### src/rtl/camera_pkg.sv
// Shared camera-side definitions: sequencer state encoding, COM7 soft-reset
// register location and small compile-time helpers.
package camera_pkg;

   typedef enum logic [2:0] {
      IDLE  = 3'd0,
      FETCH = 3'd1,
      LATCH = 3'd2,
      ISSUE = 3'd3,
      WAIT  = 3'd4,
      DELAY = 3'd5,
      DONE  = 3'd6,
      ERROR = 3'd7
   } seq_state_t;

   localparam logic [7:0] SCCB_COM7_ADDR      = 8'h12;
   localparam int         SCCB_COM7_RESET_BIT = 7;

   // Larger of two integers, used to size counters from parameters.
   function automatic int max_int(input int a, input int b);
      return (a > b) ? a : b;
   endfunction

   // True when a register write triggers the sensor's soft reset (COM7 bit 7).
   function automatic logic is_soft_reset(input logic [7:0] addr, input logic [7:0] data);
      return (addr == SCCB_COM7_ADDR) && data[SCCB_COM7_RESET_BIT];
   endfunction

endpackage

### src/rtl/seq_delay_timer.sv
// Loadable down-counter with a zero flag. Load takes priority over
// decrement; the counter holds at zero once it gets there.
module seq_delay_timer #(
   parameter int WIDTH = 8
) (
   input  logic             clock,
   input  logic             reset,
   input  logic             load,
   input  logic [WIDTH-1:0] load_value,
   input  logic             dec,
   output logic             zero
);

   logic [WIDTH-1:0] count_r;

   // Counter register: load, count down toward zero, or hold.
   always_ff @(posedge clock or posedge reset) begin
      if (reset) begin
         count_r <= {WIDTH{1'b0}};
      end else if (load) begin
         count_r <= load_value;
      end else if (dec && (count_r != {WIDTH{1'b0}})) begin
         count_r <= count_r - WIDTH'(1'b1);
      end else begin
         count_r <= count_r;
      end
   end

   assign zero = (count_r == {WIDTH{1'b0}});

endmodule

### src/rtl/sccb_config_sequencer.sv
// Camera register init sequencer: reads each {reg_addr, reg_data} entry from
// the registered init ROM, hands it to the SCCB write master, waits for the
// transfer result, retries NACKed writes and inserts settle delays.
module sccb_config_sequencer
   import camera_pkg::*;
#(
   parameter int NUM_ENTRIES = 79,
   parameter int RESET_DELAY = 50000,
   parameter int GAP_CYCLES  = 16,
   parameter int MAX_RETRY   = 3
) (
   input  logic        clock,
   input  logic        reset,
   input  logic        start,
   output logic [7:0]  rom_address,
   input  logic [15:0] rom_register,
   output logic        sccb_valid,
   input  logic        sccb_ready,
   output logic [7:0]  sccb_reg_addr,
   output logic [7:0]  sccb_reg_data,
   input  logic        sccb_done,
   input  logic        sccb_nack,
   output logic        busy,
   output logic        config_done,
   output logic        config_error,
   output logic [7:0]  err_index
);

   localparam int DELAY_MAX = max_int(RESET_DELAY, GAP_CYCLES);
   localparam int DW        = (DELAY_MAX > 0) ? $clog2(DELAY_MAX + 1) : 1;
   localparam int RW        = (MAX_RETRY > 0) ? $clog2(MAX_RETRY + 1) : 1;

   localparam logic [7:0]    LAST_IDX    = 8'(NUM_ENTRIES - 1);
   localparam logic [DW-1:0] RESET_LOAD  = DW'(RESET_DELAY);
   localparam logic [DW-1:0] GAP_LOAD    = DW'(GAP_CYCLES);
   localparam logic [RW-1:0] RETRY_LIMIT = RW'(MAX_RETRY);

   seq_state_t    state_r;
   seq_state_t    state_nxt_s;

   logic [7:0]    idx_r;
   logic [7:0]    idx_nxt_s;
   logic [RW-1:0] retry_r;
   logic [RW-1:0] retry_nxt_s;
   logic [7:0]    cmd_addr_r;
   logic [7:0]    cmd_addr_nxt_s;
   logic [7:0]    cmd_data_r;
   logic [7:0]    cmd_data_nxt_s;
   logic          valid_r;
   logic          valid_nxt_s;
   logic          busy_r;
   logic          busy_nxt_s;
   logic          done_r;
   logic          done_nxt_s;
   logic          error_r;
   logic          error_nxt_s;
   logic [7:0]    err_index_r;
   logic [7:0]    err_index_nxt_s;

   logic          timer_load_s;
   logic          timer_dec_s;
   logic          timer_zero_s;
   logic [DW-1:0] timer_value_s;

   // A COM7 soft reset needs the long settle time; everything else gets the gap.
   assign timer_value_s = is_soft_reset(cmd_addr_r, cmd_data_r) ? RESET_LOAD : GAP_LOAD;

   seq_delay_timer #(
      .WIDTH(DW)
   ) u_delay (
      .clock      (clock),
      .reset      (reset),
      .load       (timer_load_s),
      .load_value (timer_value_s),
      .dec        (timer_dec_s),
      .zero       (timer_zero_s)
   );

   // State register.
   always_ff @(posedge clock or posedge reset) begin
      if (reset) begin
         state_r <= IDLE;
      end else begin
         state_r <= state_nxt_s;
      end
   end

   // Next-state decode.
   always_comb begin
      state_nxt_s = state_r;
      case (state_r)
         IDLE, DONE, ERROR: begin
            if (start) begin
               state_nxt_s = FETCH;
            end else begin
               state_nxt_s = state_r;
            end
         end
         FETCH: state_nxt_s = LATCH;
         LATCH: state_nxt_s = ISSUE;
         ISSUE: begin
            if (valid_r && sccb_ready) begin
               state_nxt_s = WAIT;
            end else begin
               state_nxt_s = ISSUE;
            end
         end
         WAIT: begin
            if (sccb_done && !sccb_nack) begin
               state_nxt_s = DELAY;
            end else if (sccb_done && (retry_r < RETRY_LIMIT)) begin
               state_nxt_s = ISSUE;
            end else if (sccb_done) begin
               state_nxt_s = ERROR;
            end else begin
               state_nxt_s = WAIT;
            end
         end
         DELAY: begin
            if (timer_zero_s && (idx_r == LAST_IDX)) begin
               state_nxt_s = DONE;
            end else if (timer_zero_s) begin
               state_nxt_s = FETCH;
            end else begin
               state_nxt_s = DELAY;
            end
         end
         default: state_nxt_s = IDLE;
      endcase
   end

   // Output / datapath next-value decode; everything is registered below.
   always_comb begin
      idx_nxt_s       = idx_r;
      retry_nxt_s     = retry_r;
      cmd_addr_nxt_s  = cmd_addr_r;
      cmd_data_nxt_s  = cmd_data_r;
      done_nxt_s      = done_r;
      error_nxt_s     = error_r;
      err_index_nxt_s = err_index_r;
      timer_load_s    = 1'b0;
      timer_dec_s     = 1'b0;
      case (state_r)
         IDLE, DONE, ERROR: begin
            if (start) begin
               idx_nxt_s       = 8'h00;
               retry_nxt_s     = {RW{1'b0}};
               done_nxt_s      = 1'b0;
               error_nxt_s     = 1'b0;
               err_index_nxt_s = 8'h00;
            end else begin
               idx_nxt_s       = idx_r;
            end
         end
         LATCH: begin
            cmd_addr_nxt_s = rom_register[15:8];
            cmd_data_nxt_s = rom_register[7:0];
         end
         WAIT: begin
            if (sccb_done && !sccb_nack) begin
               retry_nxt_s  = {RW{1'b0}};
               timer_load_s = 1'b1;
            end else if (sccb_done && (retry_r < RETRY_LIMIT)) begin
               retry_nxt_s  = retry_r + RW'(1'b1);
            end else if (sccb_done) begin
               error_nxt_s     = 1'b1;
               err_index_nxt_s = idx_r;
            end else begin
               retry_nxt_s  = retry_r;
            end
         end
         DELAY: begin
            timer_dec_s = 1'b1;
            // The last-entry compare comes first so idx never wraps past 255.
            if (timer_zero_s && (idx_r == LAST_IDX)) begin
               done_nxt_s = 1'b1;
            end else if (timer_zero_s) begin
               idx_nxt_s  = idx_r + 8'd1;
            end else begin
               idx_nxt_s  = idx_r;
            end
         end
         default: begin
            idx_nxt_s = idx_r;
         end
      endcase
      valid_nxt_s = (state_nxt_s == ISSUE);
      busy_nxt_s  = (state_nxt_s inside {FETCH, LATCH, ISSUE, WAIT, DELAY});
   end

   // Datapath and output registers; reset clears every output at once.
   always_ff @(posedge clock or posedge reset) begin
      if (reset) begin
         idx_r       <= 8'h00;
         retry_r     <= {RW{1'b0}};
         cmd_addr_r  <= 8'h00;
         cmd_data_r  <= 8'h00;
         valid_r     <= 1'b0;
         busy_r      <= 1'b0;
         done_r      <= 1'b0;
         error_r     <= 1'b0;
         err_index_r <= 8'h00;
      end else begin
         idx_r       <= idx_nxt_s;
         retry_r     <= retry_nxt_s;
         cmd_addr_r  <= cmd_addr_nxt_s;
         cmd_data_r  <= cmd_data_nxt_s;
         valid_r     <= valid_nxt_s;
         busy_r      <= busy_nxt_s;
         done_r      <= done_nxt_s;
         error_r     <= error_nxt_s;
         err_index_r <= err_index_nxt_s;
      end
   end

   assign rom_address   = idx_r;
   assign sccb_valid    = valid_r;
   assign sccb_reg_addr = cmd_addr_r;
   assign sccb_reg_data = cmd_data_r;
   assign busy          = busy_r;
   assign config_done   = done_r;
   assign config_error  = error_r;
   assign err_index     = err_index_r;

endmodule

### config.mk
export PLATFORM = asap7
export DESIGN_NAME = sccb_config_sequencer
export DESIGN_NICKNAME = d
export VERILOG_FILES = /design/src/rtl/camera_pkg.sv /design/src/rtl/seq_delay_timer.sv /design/src/rtl/sccb_config_sequencer.sv
export SDC_FILE = /design/constraint.sdc
export NUM_CORES = 1
export LEC_CHECK = 0
export BUFFER_PORTS_ARGS = -buffer_cell BUFx2_ASAP7_75t_R
export CAP_MARGIN = 20
export CORE_UTILIZATION = 45
export CORNER = BC
export DETAILED_ROUTE_END_ITERATION = 16
export GPL_ROUTABILITY_DRIVEN = 1
export PLACE_DENSITY = 0.67
export SLEW_MARGIN = 5
export SYNTH_ARGS = -nofsm -noshare
export SYNTH_HDL_FRONTEND = slang
export SYNTH_SLANG_ARGS = --single-unit
### constraint.sdc
# times in ps, capacitances in fF
create_clock -name clock -period 232 [get_ports clock]
set_input_delay 46.4 -clock clock [delete_from_list [all_inputs] [get_ports clock]]
set_output_delay 46.4 -clock clock [all_outputs]
set_load 2 [all_outputs]
# Word-level counts from Yosys, hierarchy flattened

Cells that the tools add are included.

Bits in registers: 57
Output and inout port bits: 36

$add $sub $neg: 3
Order comparisons: 1
Multiplexer cells: 33
Equal/unequal tests: 22
Reductions and logical operators: 19

Operators by type and width:

| kind                  | number |
|---|---|
| $mux 16               | 3 |
| $mux 8                | 6 |
| $pmux 8 s2            | 2 |
| $eq 3x3->1 const B    | 6 |
| $mux 3                | 6 |
| $pmux 3 s6            | 1 |
| $logic_not 16->1      | 1 |
| $reduce_bool 16->1    | 1 |
| $sub 16x1->16 const B | 1 |
| $ne 2x2->1 const B    | 7 |
| $eq 3x2->1 const B    | 4 |
| $add 8x1->8 const B   | 1 |
| $eq 8x5->1 const B    | 1 |
| $eq 8x7->1 const B    | 1 |
| $mux 1                | 8 |
| $mux 2                | 4 |
| $eq 3x1->1 const B    | 2 |
| $logic_and 1x1->1     | 6 |
| $reduce_and 3->1      | 2 |
| $reduce_bool 2->1     | 3 |
| $reduce_and 5->1      | 1 |
| $reduce_bool 5->1     | 1 |
| $pmux 1 s2            | 2 |
| $pmux 2 s2            | 1 |
| 7 further kinds       | 7 |

# Logic depth before layout (Yosys ltp)

Gate-level depths: netlist of run 1.

Word-level depth: 7
Mapped depth: 8

# Cells and area by module

A second synthesis of run 1 with hierarchy kept.

Cell total of the unflattened synthesis: 373
Area, all modules: 51.409 µm²

By module, submodules not included:

| module                | times used | area each (µm²) | sequential area each (µm²) | cells each |
|---|---|---|---|---|
| sccb_config_sequencer | 1          | 32.353          | 15.542                     | 231 |
| seq_delay_timer       | 1          | 19.056          | 6.065                      | 142 |

# Worst setup path before layout of run 1

No wires, ideal clock.

Path kind: reg2reg
From: register u_delay.count_r[1]
To: register u_delay.count_r[11]
Path buffers: 0
Setup time: 14.6 ps
Required time: 217.4 ps
Stages on the path, launching flop included: 6
Path slack: 24.9 ps
Arrival time: 192.5 ps
Clock period less this slack: 207.1 ps
Path through: DFFASRHQNx1 AND5x2 AND3x4 AND4x1 XNOR2x2 AND2x4

Cells in the longest elaborated chain, start to end: 3
Elaborated cells between the ends (all ways): 6
Classes of those cells: 1 x add/sub; 2 x mux; 3 x reduce/logical

Ends and longest elaborated chain:

| what                                                | line                                         | source |
|---|---|---|
| start: declaration                                  | seq_delay_timer.sv:14                        | `logic [WIDTH-1:0] count_r;` |
| start signal: assignment                            | seq_delay_timer.sv:19                        | `count_r <= {WIDTH{1'b0}};` |
| start signal: assignment                            | seq_delay_timer.sv:21                        | `count_r <= load_value;` |
| start signal: assignment                            | seq_delay_timer.sv:23                        | `count_r <= count_r - WIDTH'(1'b1);` |
| $sub 16x1->16 or $reduce_bool 16->1 (tied branches) | seq_delay_timer.sv:23, seq_delay_timer.sv:22 |  |
| $mux 16 or $logic_and 1x1->1 (tied branches)        | seq_delay_timer.sv:22                        | `end else if (dec && (count_r != {WIDTH{1'b0}})) begin` |
| $mux 16 or $reduce_bool 2->1 (tied branches)        | --                                           |  |

Parallel ways exist; a longest one is shown, timed or not. The select of a mux whose other input is x is not followed.
A chain may end at the register's enable or synchronous reset.

# Worst setup path in the final report of run 1

From: register u_delay.count_r[3]
To: register u_delay.count_r[2]

Cells in the longest elaborated chain, start to end: 3

Ends and longest elaborated chain:

| what                               | line |
|---|---|
| $reduce_bool 16->1                 | seq_delay_timer.sv:22 |
| $logic_and 1x1->1                  | seq_delay_timer.sv:22 |
| $reduce_bool 2->1 (no source line) | -- |

Every way passes these cells.

==> run metrics, run 1 <==
Critical Path Start Type register; detailed-route wire length roughly 890 µm; full die area 149 µm²; final core occ 0.565; Max rail drop VDD 8280 µV; Port Buf Inserts 57; post-synth cell types 36; worst reg2reg setup slack 9 ps; mapped cell area 47.0 µm²; setup repair bufs after CTS 0; Iteration-0 DRC Markers ~160; CTS clk-pin slew, worst paths 23 ps; area of the multi-input gates ~22 µm²; sequential area share after synthesis 0.460; switching share of total power 0.401; Core ar. between 100 and 150 µm²; pin count of the biggest net entering global routing 45; per-cell routed wire length 1.70 µm; reg2reg start u_delay.count_r[3]; most common cell in the netlist DFFASRHQNx1; skew final 4.18 ps; stages on the worst setup path 5; Commonest cells post-synth DFFASRHQNx1, INVx1, OA21x2; CTS Buf Count 9; reg-to-reg endpoint u_delay.count_r[2]; M2 GRT Util 0.166; area of placed instances approximately 56 µm²; crit end category register; crit path capture u_delay.count_r[2]; DRC viols 0; number of fill cells 589; Worst-Margin Slew between 90 and 100 ps; Final Slew Violations 0; status completed; M3 Use GR 0.154; reg2reg path depth 5; number of synthesized register bits 57; sw power 0.606 mW; Final Critical Period 223 ps; top_reg_cell synth DFFASRHQNx1; wire length on M2 335 µm; DPL Wire Length slightly below 700 µm; sequential group share of total power 0.374; clock sink total 57; CTS tree done; CP delay by family, top simple AND/OR/NAND/NOR gates; drt pass-1 iters 3; Final Cell Area 57.3 µm²; combinational group share of total power 0.459; Place WS 14.1 ps; Cells after Synth roughly 320; final worst slack 8.77 ps; Total GRT Usage 0.0758; Yosys top cell area share 0.460; first-pass GRT wire length roughly 1500 µm; wire length on M4 68 µm; Placer Congestion 0.543; most used routing layer M2; Worst-Skew Late Latency 46 ps; number of vias per cell 6.45; Longest Clk Path Bufs 2; critical path class register to register; FP Rows 37; Post-synth ARST share 1.00; M4 usage 0.0270; final antenna-violating net count 0; worst hold-check path type input port to register; CTS root buf BUFx2; internal power around 0.90 mW; starting density of the core 0.463; CTS H-tree depth 3; die boundary width between 10 and 15 µm; syn avg cell area 0.148 µm²; top post-synthesis cells by area DFFASRHQNx1, OA21x2, NAND2x1; Area growth syn-to-layout 22.1%; post-CTS sizing 0; Final Cycle Share 0.962; P_leak approximately 28 nW; total number of vias 3372; Reg area approximately 22 µm²; CP max-delay cell DFFASRHQNx1; Crit. Startpoint u_delay.count_r[3]; Max Cap Violations 0; relative slew slack 0.716; Yosys warnings 1; M3 WL 446 µm; Synth area leader DFFASRHQNx1; Power Density 26300 nW/µm²; RSZ-0062 raised after global routing false; cts hold-fix bufs 0; share of cells above drive strength 1 0.343; Data required, critical path approximately 260 ps; Fin. Hold Viols 0; number of global-route vias before repair 3188; # diodes 0; Critical Path AT 255 ps; worst path buffer plus inverter count 0; Setup TNS 0 ps; io pins 58; FMAX 4480 MHz; critical path, cell by cell AND5x2, AND3x4, AO21x1, OR3x1, AND3x1; critical path fanouts, max 12; clock network power share 0.167; setup violators final 0; slowest stage delay, CP 53 ps; height of the chip 12.2 µm; Nets 466; grt ovf 0; WHS 12.4 ps
==> worst min-delay path by stage <==
stage | endpoint | cells after the start | from
after floorplan | config_error | 1 | config_error
after global placement | config_error | 1 | config_error
after detailed placement | err_index[2] | 1 | err_index[2]
after CTS | sccb_reg_data[1] | 2 | rom_register[1]
after global routing | sccb_reg_addr[5] | 2 | rom_register[13]
final | sccb_reg_data[0] | 2 | rom_register[0]
==> routing by layer <==
metal | share of wire | vias to the layer above
M1 | - | 1289
M5 | 0.042 | 0
M4 | 0.077 | 40
M6 | 0 | 0
M2 | 0.38 | 1892
M7 | 0 | -
M3 | 0.50 | 151
==> kinds of logic (layout without fill, tap and decap cells) <==
| group | after synthesis | count (layout) | synth area share |
|---|---|---|---|
| other cells | 1 | 57 | 0.000931 |
| buf+inv | 64 | 139 | 0.0776 |
| xor+xnor | 5 | 5 | 0.0171 |
| flops | 57 | 57 | 0.460 |
| compound gates | 91 | 91 | 0.230 |
| simple gates | 100 | 100 | 0.214 |
==> cell usage in the layout (no fill, tap or decap), drive strengths merged, types with 4 or more instances in the layout <==
cell / n
BUF: 87
DFFASRHQN: 57
TIEHI: 57
INV: 52
OA21: 31
NAND2: 29
OR3: 16
AND3: 15
OAI21: 14
AO21: 9
OAI22: 8
AND2: 8
OR4: 7
AOI22: 7
AOI21: 7
NOR2: 6
AND4: 6
OA211: 6
OR5: 5
AO22: 5
XNOR2: 4
==> metrics by stage <==
stage                     total power, mW  std cells
after floorplan                      1.12        374
after global placement               1.26        507
after detailed placement             1.27        507
after CTS                            1.52        523
after global routing                 1.57        523
final                                1.51        523
==> power by group through the flow <==
stage / Combinational (mW) / Clock, mW / Sequential, mW
final: 0.693 / 0.253 / 0.564
after global routing: 0.727 / 0.270 / 0.573
after CTS: 0.696 / 0.255 / 0.565
after detailed placement: 0.694 / 0 / 0.574
after global placement: 0.688 / 0 / 0.573
after floorplan: 0.559 / 0 / 0.563
==> layout make-up <==
| class | count | area share |
|---|---|---|
| clock buffer | 12 | 0.0188 |
| clock inverter | 4 | 0.00559 |
| inverter | 48 | 0.0369 |
| multi-input combinational | 196 | 0.378 |
| sequential | 57 | 0.377 |
| tap | 74 | 0.0376 |
| tie | 57 | 0.0435 |
| timing repair buffer | 75 | 0.103 |
==> state kept, by name, indices dropped and copies added, names as in the netlist <==
name             count
sccb_valid           1
rom_address          8
retry_r              2
state_r              3
err_index            8
busy                 1
sccb_reg_data        8
sccb_reg_addr        8
config_error         1
u_delay.count_r     16
config_done          1
No activity file was read; power rests on OpenSTA's default activity.
==> inputs of run 2 (changes only) <==
ABC_AREA = 1   (was default)
==> run metrics, run 2 <==
internal power 0.996 mW (+10%); height of the chip 12.4 µm (+1.6%); non-filler cells, final 568 (+8.6%); most frequent cells in the layout BUFx2, DFFASRHQNx1, TIEHIx1; Worst-Margin Slew 132 ps (+41.2 ps); combinational group share of total power 0.500 (+0.041); Final Critical Period 224 ps (+0.599 ps); sw power 0.714 mW (+18%); Yosys warnings 1 (unchanged); Critical Path AT 256 ps (about the same); Final Cell Area 60.8 µm² (+6.0%); Core ar. 106 µm² (+4.9%); Area growth syn-to-layout 24.7%; WHS 20.0 ps (+7.53 ps); relative slew slack 0.587 (-0.129); Power Density 28100 nW/µm² (+6.9%); setup violators final 0 (unchanged); max FFs per register 16 (unchanged); Iteration-0 DRC Markers 49 (-70%); Port Buf Inserts 57 (unchanged); mapped cell area 48.8 µm² (+3.8%); CTS H-tree depth 3 (unchanged); share of cells above drive strength 1 0.295 (-0.0483); sequential area share after synthesis 0.443 (-0.0169); most common cell in the netlist DFFASRHQNx1; CTS tree done; sequential group share of total power 0.314 (-0.060); Yosys top cell area share 0.443 (-0.0169); critical path class register to register; # diodes 0 (unchanged); reg2reg start u_delay.count_r[3]; Total GRT Usage 0.0748 (-0.00104); worst hold-check path type input port to register; Top reg by flops u_delay.count_r; top_reg_cell synth DFFASRHQNx1; Max Cap Violations 0 (unchanged); number of vias per cell 5.85 (-9.3%); top post-synthesis cells by area DFFASRHQNx1, NAND2x1, NOR2x1; Critical Path Start Type register; post-synth cell types 31 (-14%); per-cell routed wire length 1.57 µm (-7.7%); DRC viols 0 (unchanged); skew final 3.58 ps (-0.593 ps); grt ovf 0 (unchanged); io pins 58 (unchanged); Crit. Startpoint u_delay.count_r[3]; Data required, critical path 264 ps (about the same); most common cell after layout, fill and taps aside BUFx2; status completed; Cells after Synth 346 (+8.8%); switching share of total power 0.418 (+0.0164); detailed-route wire length 890 µm (+0.23%); CTS clk-pin slew, worst paths 24 ps (about the same); drt pass-1 iters 4 (+1); syn avg cell area 0.141 µm² (-4.6%); Placer Congestion 0.546 (+0.42%); CTS Buf Count 9 (unchanged); clock network power share 0.186 (+0.019); Setup TNS 0 ps (unchanged); clock sink total 57 (unchanged); Worst-Skew Late Latency 46 ps (about the same); starting density of the core 0.458 (-0.00472); critical path fanouts, max 5 (-7); Synth area leader DFFASRHQNx1; Longest Clk Path Bufs 2 (unchanged); Final Slew Violations 0 (unchanged); FMAX 4470 MHz (-0.27%); FP Rows 38 (+2.7%); area of placed instances 57.8 µm² (+3.4%); total power draw 1.71 mW (+13%); P_leak 30.6 nW (+8.0%); Post-synth ARST share 1.00 (unchanged); RSZ-0062 raised after global routing false; total number of vias 3320 (-1.5%); pin count of the biggest net entering global routing 58 (+29%); first-pass GRT wire length 1480 µm (+0.34%); crit end category register; number of synthesized register bits 57 (unchanged); Commonest cells post-synth DFFASRHQNx1, INVx1, NAND2x1; final antenna-violating net count 0 (unchanged); Max rail drop VDD 7800 µV (-5.8%); Nets 509 (+9.2%); Final Cycle Share 0.965 (+0.00258); DPL Wire Length 661 µm (-1.8%); HP Start rom_register[14]; die boundary width 12.4 µm (+1.6%); full die area 154 µm² (+3.2%); placed cells 540 (+6.5%); CTS root buf BUFx2; number of global-route vias before repair 3224 (+1.1%); Fin. Hold Viols 0 (unchanged)
run 2: cell types whose count changed after synthesis, sizes merged, moves of 10 or more:
cell   change
INV       +10
NOR2      +30
NAND2     +21
AND3      +10
OR3       -16
OA21      -23
AO21      +16
run 2: path summary, 6_finish.rpt:
check | to | slack [ps] | depth (start not counted)
min in group asynchronous | sccb_valid | 33 | 3
max in group asynchronous | err_index[5] | 164 | 3
worst max-delay path | busy | 8 | 10
worst max register to register | busy | 8 | 10
worst min-delay path | sccb_reg_addr[6] | 20 | 3
worst min register to register | err_index[2] | 37 | 1
run 2: stage by stage:
stage / utilization / worst slack, ps
floorplan: - / 10.5
global placement: 0.544 / 6.80
detailed placement: 0.544 / 4.31
CTS: 0.564 / 4.80
global route: 0.572 / 0.673
finish: 0.572 / 8.17
run 2: power groups by stage:
| stage | registers, mW | logic [mW] | clock network (mW) |
|---|---|---|---|
| floorplan | 0.553 | 0.665 | 0 |
| global placement | 0.548 | 0.796 | 0 |
| detailed placement | 0.551 | 0.800 | 0 |
| CTS | 0.540 | 0.822 | 0.321 |
| global route | 0.545 | 0.899 | 0.334 |
| finish | 0.537 | 0.855 | 0.318 |
run 2: routing by layer:
| metal | GRT usage | up-vias | routed length, µm |
|---|---|---|---|
| M1 | - | 1329 | - |
| M2 | 0.176 | 1801 | 355 |
| M3 | 0.136 | 154 | 422 |
| M4 | 0.0313 | 36 | 77 |
| M5 | 0.0272 | 0 | 35 |
| M6 | 0 | 0 | 0 |
| M7 | 0 | - | 0 |
run 2: kinds of logic (layout without fill, tap and decap cells):
kind of cell	Yosys count	in the layout	synth area share
other cells	1	57	0.000897
compound gates	76	76	0.172
xor+xnor	7	7	0.0230
simple gates	137	138	0.286
buf+inv	68	157	0.0751
flops	57	57	0.443
run 2: what timing repair did:
action	CTS	global route
resized for setup	0	1
setup buffers	4	7
setup endpoints to repair	4	13
cloned	0	1
pin swaps	1	2
hold buffers	0	0
run 2: cell type report:
cell class | count | area (µm²)
fill | 613 | 45.6
multi-input combinational | 221 | 23.7
sequential | 57 | 21.6
timing repair buffer | 83 | 6.43
inverter | 58 | 2.60
tie | 57 | 2.49
tap | 76 | 2.22
clock buffer | 14 | 1.60
clock inverter | 2 | 0.190
run 2: critical path, cell delays in order (launching register included):
cell	delay [ps]
DFFASRHQNx1	55
NAND2x1	19
NOR2x2	17
NAND2x2	18
OAI21x1	18
BUFx3	25
NAND3x2	15
NOR2x1	12
NAND2x1	11
NAND2x1	11
NAND2x2	8
==> inputs of run 3 (changes only) <==
PLACE_DENSITY = default   (was 0.67)
PLACE_DENSITY_LB_ADDON = 0.2   (was default)
REMOVE_ABC_BUFFERS = 1   (was default)
clock period = 260 ps   (was 232 ps; I/O delays follow)
==> run metrics, run 3 (synthesis results as in run 2) <==
status completed; area of the multi-input gates 23.4 µm² (-0.92%); P_leak 28.8 nW (-5.8%); FMAX 4130 MHz (-7.7%); CP delay by family, top simple AND/OR/NAND/NOR gates; critical path fanouts, max 16 (+11); slowest stage delay, CP 59 ps (+5 ps); Place WS 23.2 ps (+18.9 ps); Fin. Hold Viols 0 (unchanged); M2 GRT Util 0.160 (-0.0161); sw power 0.615 mW (-14%); Final Critical Period 242 ps (+18.5 ps); CTS clk-pin slew, worst paths 24 ps (about the same); per-cell routed wire length 1.54 µm (-1.5%); # diodes 0 (unchanged); Total GRT Usage 0.0711 (-0.00366); Final Cycle Share 0.932 (-0.0326); combinational group share of total power 0.459 (-0.041); Final Slew Violations 0 (unchanged); Max Cap Violations 0 (unchanged); setup violators final 0 (unchanged); Nets 490 (-3.7%); worst hold-check path type input port to register; most used routing layer M2; share of cells above drive strength 1 0.266 (-0.0283); total power draw 1.47 mW (-14%); CTS H-tree depth 3 (unchanged); Setup TNS 0 ps (unchanged); critical path, cell by cell NAND2x2, NOR2x2, NAND2x2, OAI21x1, BUFx3, NAND3x2, NAND2x1, OAI21x1; M4 usage 0.0329 (+0.00158); Iteration-0 DRC Markers 72 (+47%); skew final 4.29 ps (+0.706 ps); Critical Path AT 273 ps (+16 ps); CTS root buf BUFx2; Top reg by flops u_delay.count_r; Longest Clk Path Bufs 2 (unchanged); Placer Congestion 0.534 (-2.2%); CTS Buf Count 9 (unchanged); FP Rows 38 (unchanged); starting density of the core 0.458 (unchanged); drt pass-1 iters 3 (-1); crit end category register; number of fill cells 588 (-4.1%); grt ovf 0 (unchanged); area of placed instances 57.2 µm² (-1.1%); max FFs per register 16 (unchanged); full die area 154 µm² (unchanged); placed cells 533 (-1.3%); die boundary width 12.4 µm (unchanged); CP max-delay cell DFFASRHQNx1; Reg area 21.6 µm² (unchanged); M3 WL 409 µm (-3.1%); io pins 58 (unchanged); Worst-Skew Late Latency 45 ps (about the same); final worst slack 17.6 ps (+9.45 ps); DPL Wire Length 637 µm (-3.6%); clock sink total 57 (unchanged); height of the chip 12.4 µm (unchanged); M3 Use GR 0.134 (-0.00241); sequential group share of total power 0.339 (+0.025); wire length on M4 81 µm (+5.2%); Max rail drop VDD 6710 µV (-14%); number of global-route vias before repair 3157 (-2.1%); total number of vias 3282 (-1.1%); Data required, critical path 290 ps (+26 ps); clock network power share 0.202 (+0.016); switching share of total power 0.418 (+0.000631); number of vias per cell 5.98 (+2.3%); post-CTS sizing 0 (unchanged); RSZ-0062 raised after global routing false; pin count of the biggest net entering global routing 58 (unchanged); wire length on M2 325 µm (-8.5%); Area growth syn-to-layout 21.3%; most frequent cells in the layout BUFx2, DFFASRHQNx1, TIEHIx1; most common cell after layout, fill and taps aside BUFx2; Final Cell Area 59.1 µm² (-2.7%); final antenna-violating net count 0 (unchanged); non-filler cells, final 549 (-3.3%); Worst-Margin Slew 136 ps (+3.89 ps); Core ar. 106 µm² (unchanged); Critical Path Start Type register; internal power 0.855 mW (-14%); critical path class register to register; DRC viols 0 (unchanged); WHS 24.9 ps (+4.92 ps); Power Density 24900 nW/µm² (-12%); first-pass GRT wire length 1410 µm (-4.5%); relative slew slack 0.575 (-0.0121); final core occ 0.556 (-0.0156); Port Buf Inserts 57 (unchanged); detailed-route wire length 847 µm (-4.8%); cts hold-fix bufs 0 (unchanged); setup repair bufs after CTS 0 (-4); CTS tree done; worst path buffer plus inverter count 1 (unchanged)
-- run 3: worst paths after layout --
check	start	cells after the start	endpoint	slack [ps]
min in group asynchronous	reset	3	sccb_reg_data[4]	38
max reg2reg	u_delay.count_r[0]	8	rom_address[6]	18
min	rom_register[13]	3	sccb_reg_addr[5]	25
min reg2reg	err_index[7]	1	err_index[7]	37
max in group asynchronous	reset	3	err_index[4]	186
max	u_delay.count_r[0]	8	rom_address[6]	18
-- run 3: power by group through the flow --
stage                     combinational, mW  clock (mW)  sequential (mW)
final                                 0.675       0.297            0.498
after global routing                  0.710       0.312            0.505
after CTS                             0.681       0.300            0.498
after detailed placement              0.679           0            0.506
after global placement                0.674           0            0.505
after floorplan                       0.542           0            0.510
-- run 3: area by class of cell --
cell class | count | area share
inverter | 58 | 0.0439
timing repair buffer | 65 | 0.0821
sequential | 57 | 0.365
multi-input combinational | 220 | 0.396
tie | 57 | 0.0422
clock inverter | 2 | 0.00271
clock buffer | 14 | 0.0298
tap | 76 | 0.0375
-- run 3: worst register-to-register path, stage by stage (launching register included) --
cell and delay (ps):
DFFASRHQNx1 59, NAND2x2 23, NOR2x2 19, NAND2x2 20
OAI21x1 18, BUFx3 23, NAND3x2 40, NAND2x1 18
OAI21x1 8
-- run 3: metal layers --
metal | vias up | part of all wire
M3 | 168 | 0.48
M2 | 1787 | 0.38
M7 | - | 0
M6 | 0 | 0
M4 | 38 | 0.096
M1 | 1289 | -
M5 | 0 | 0.037
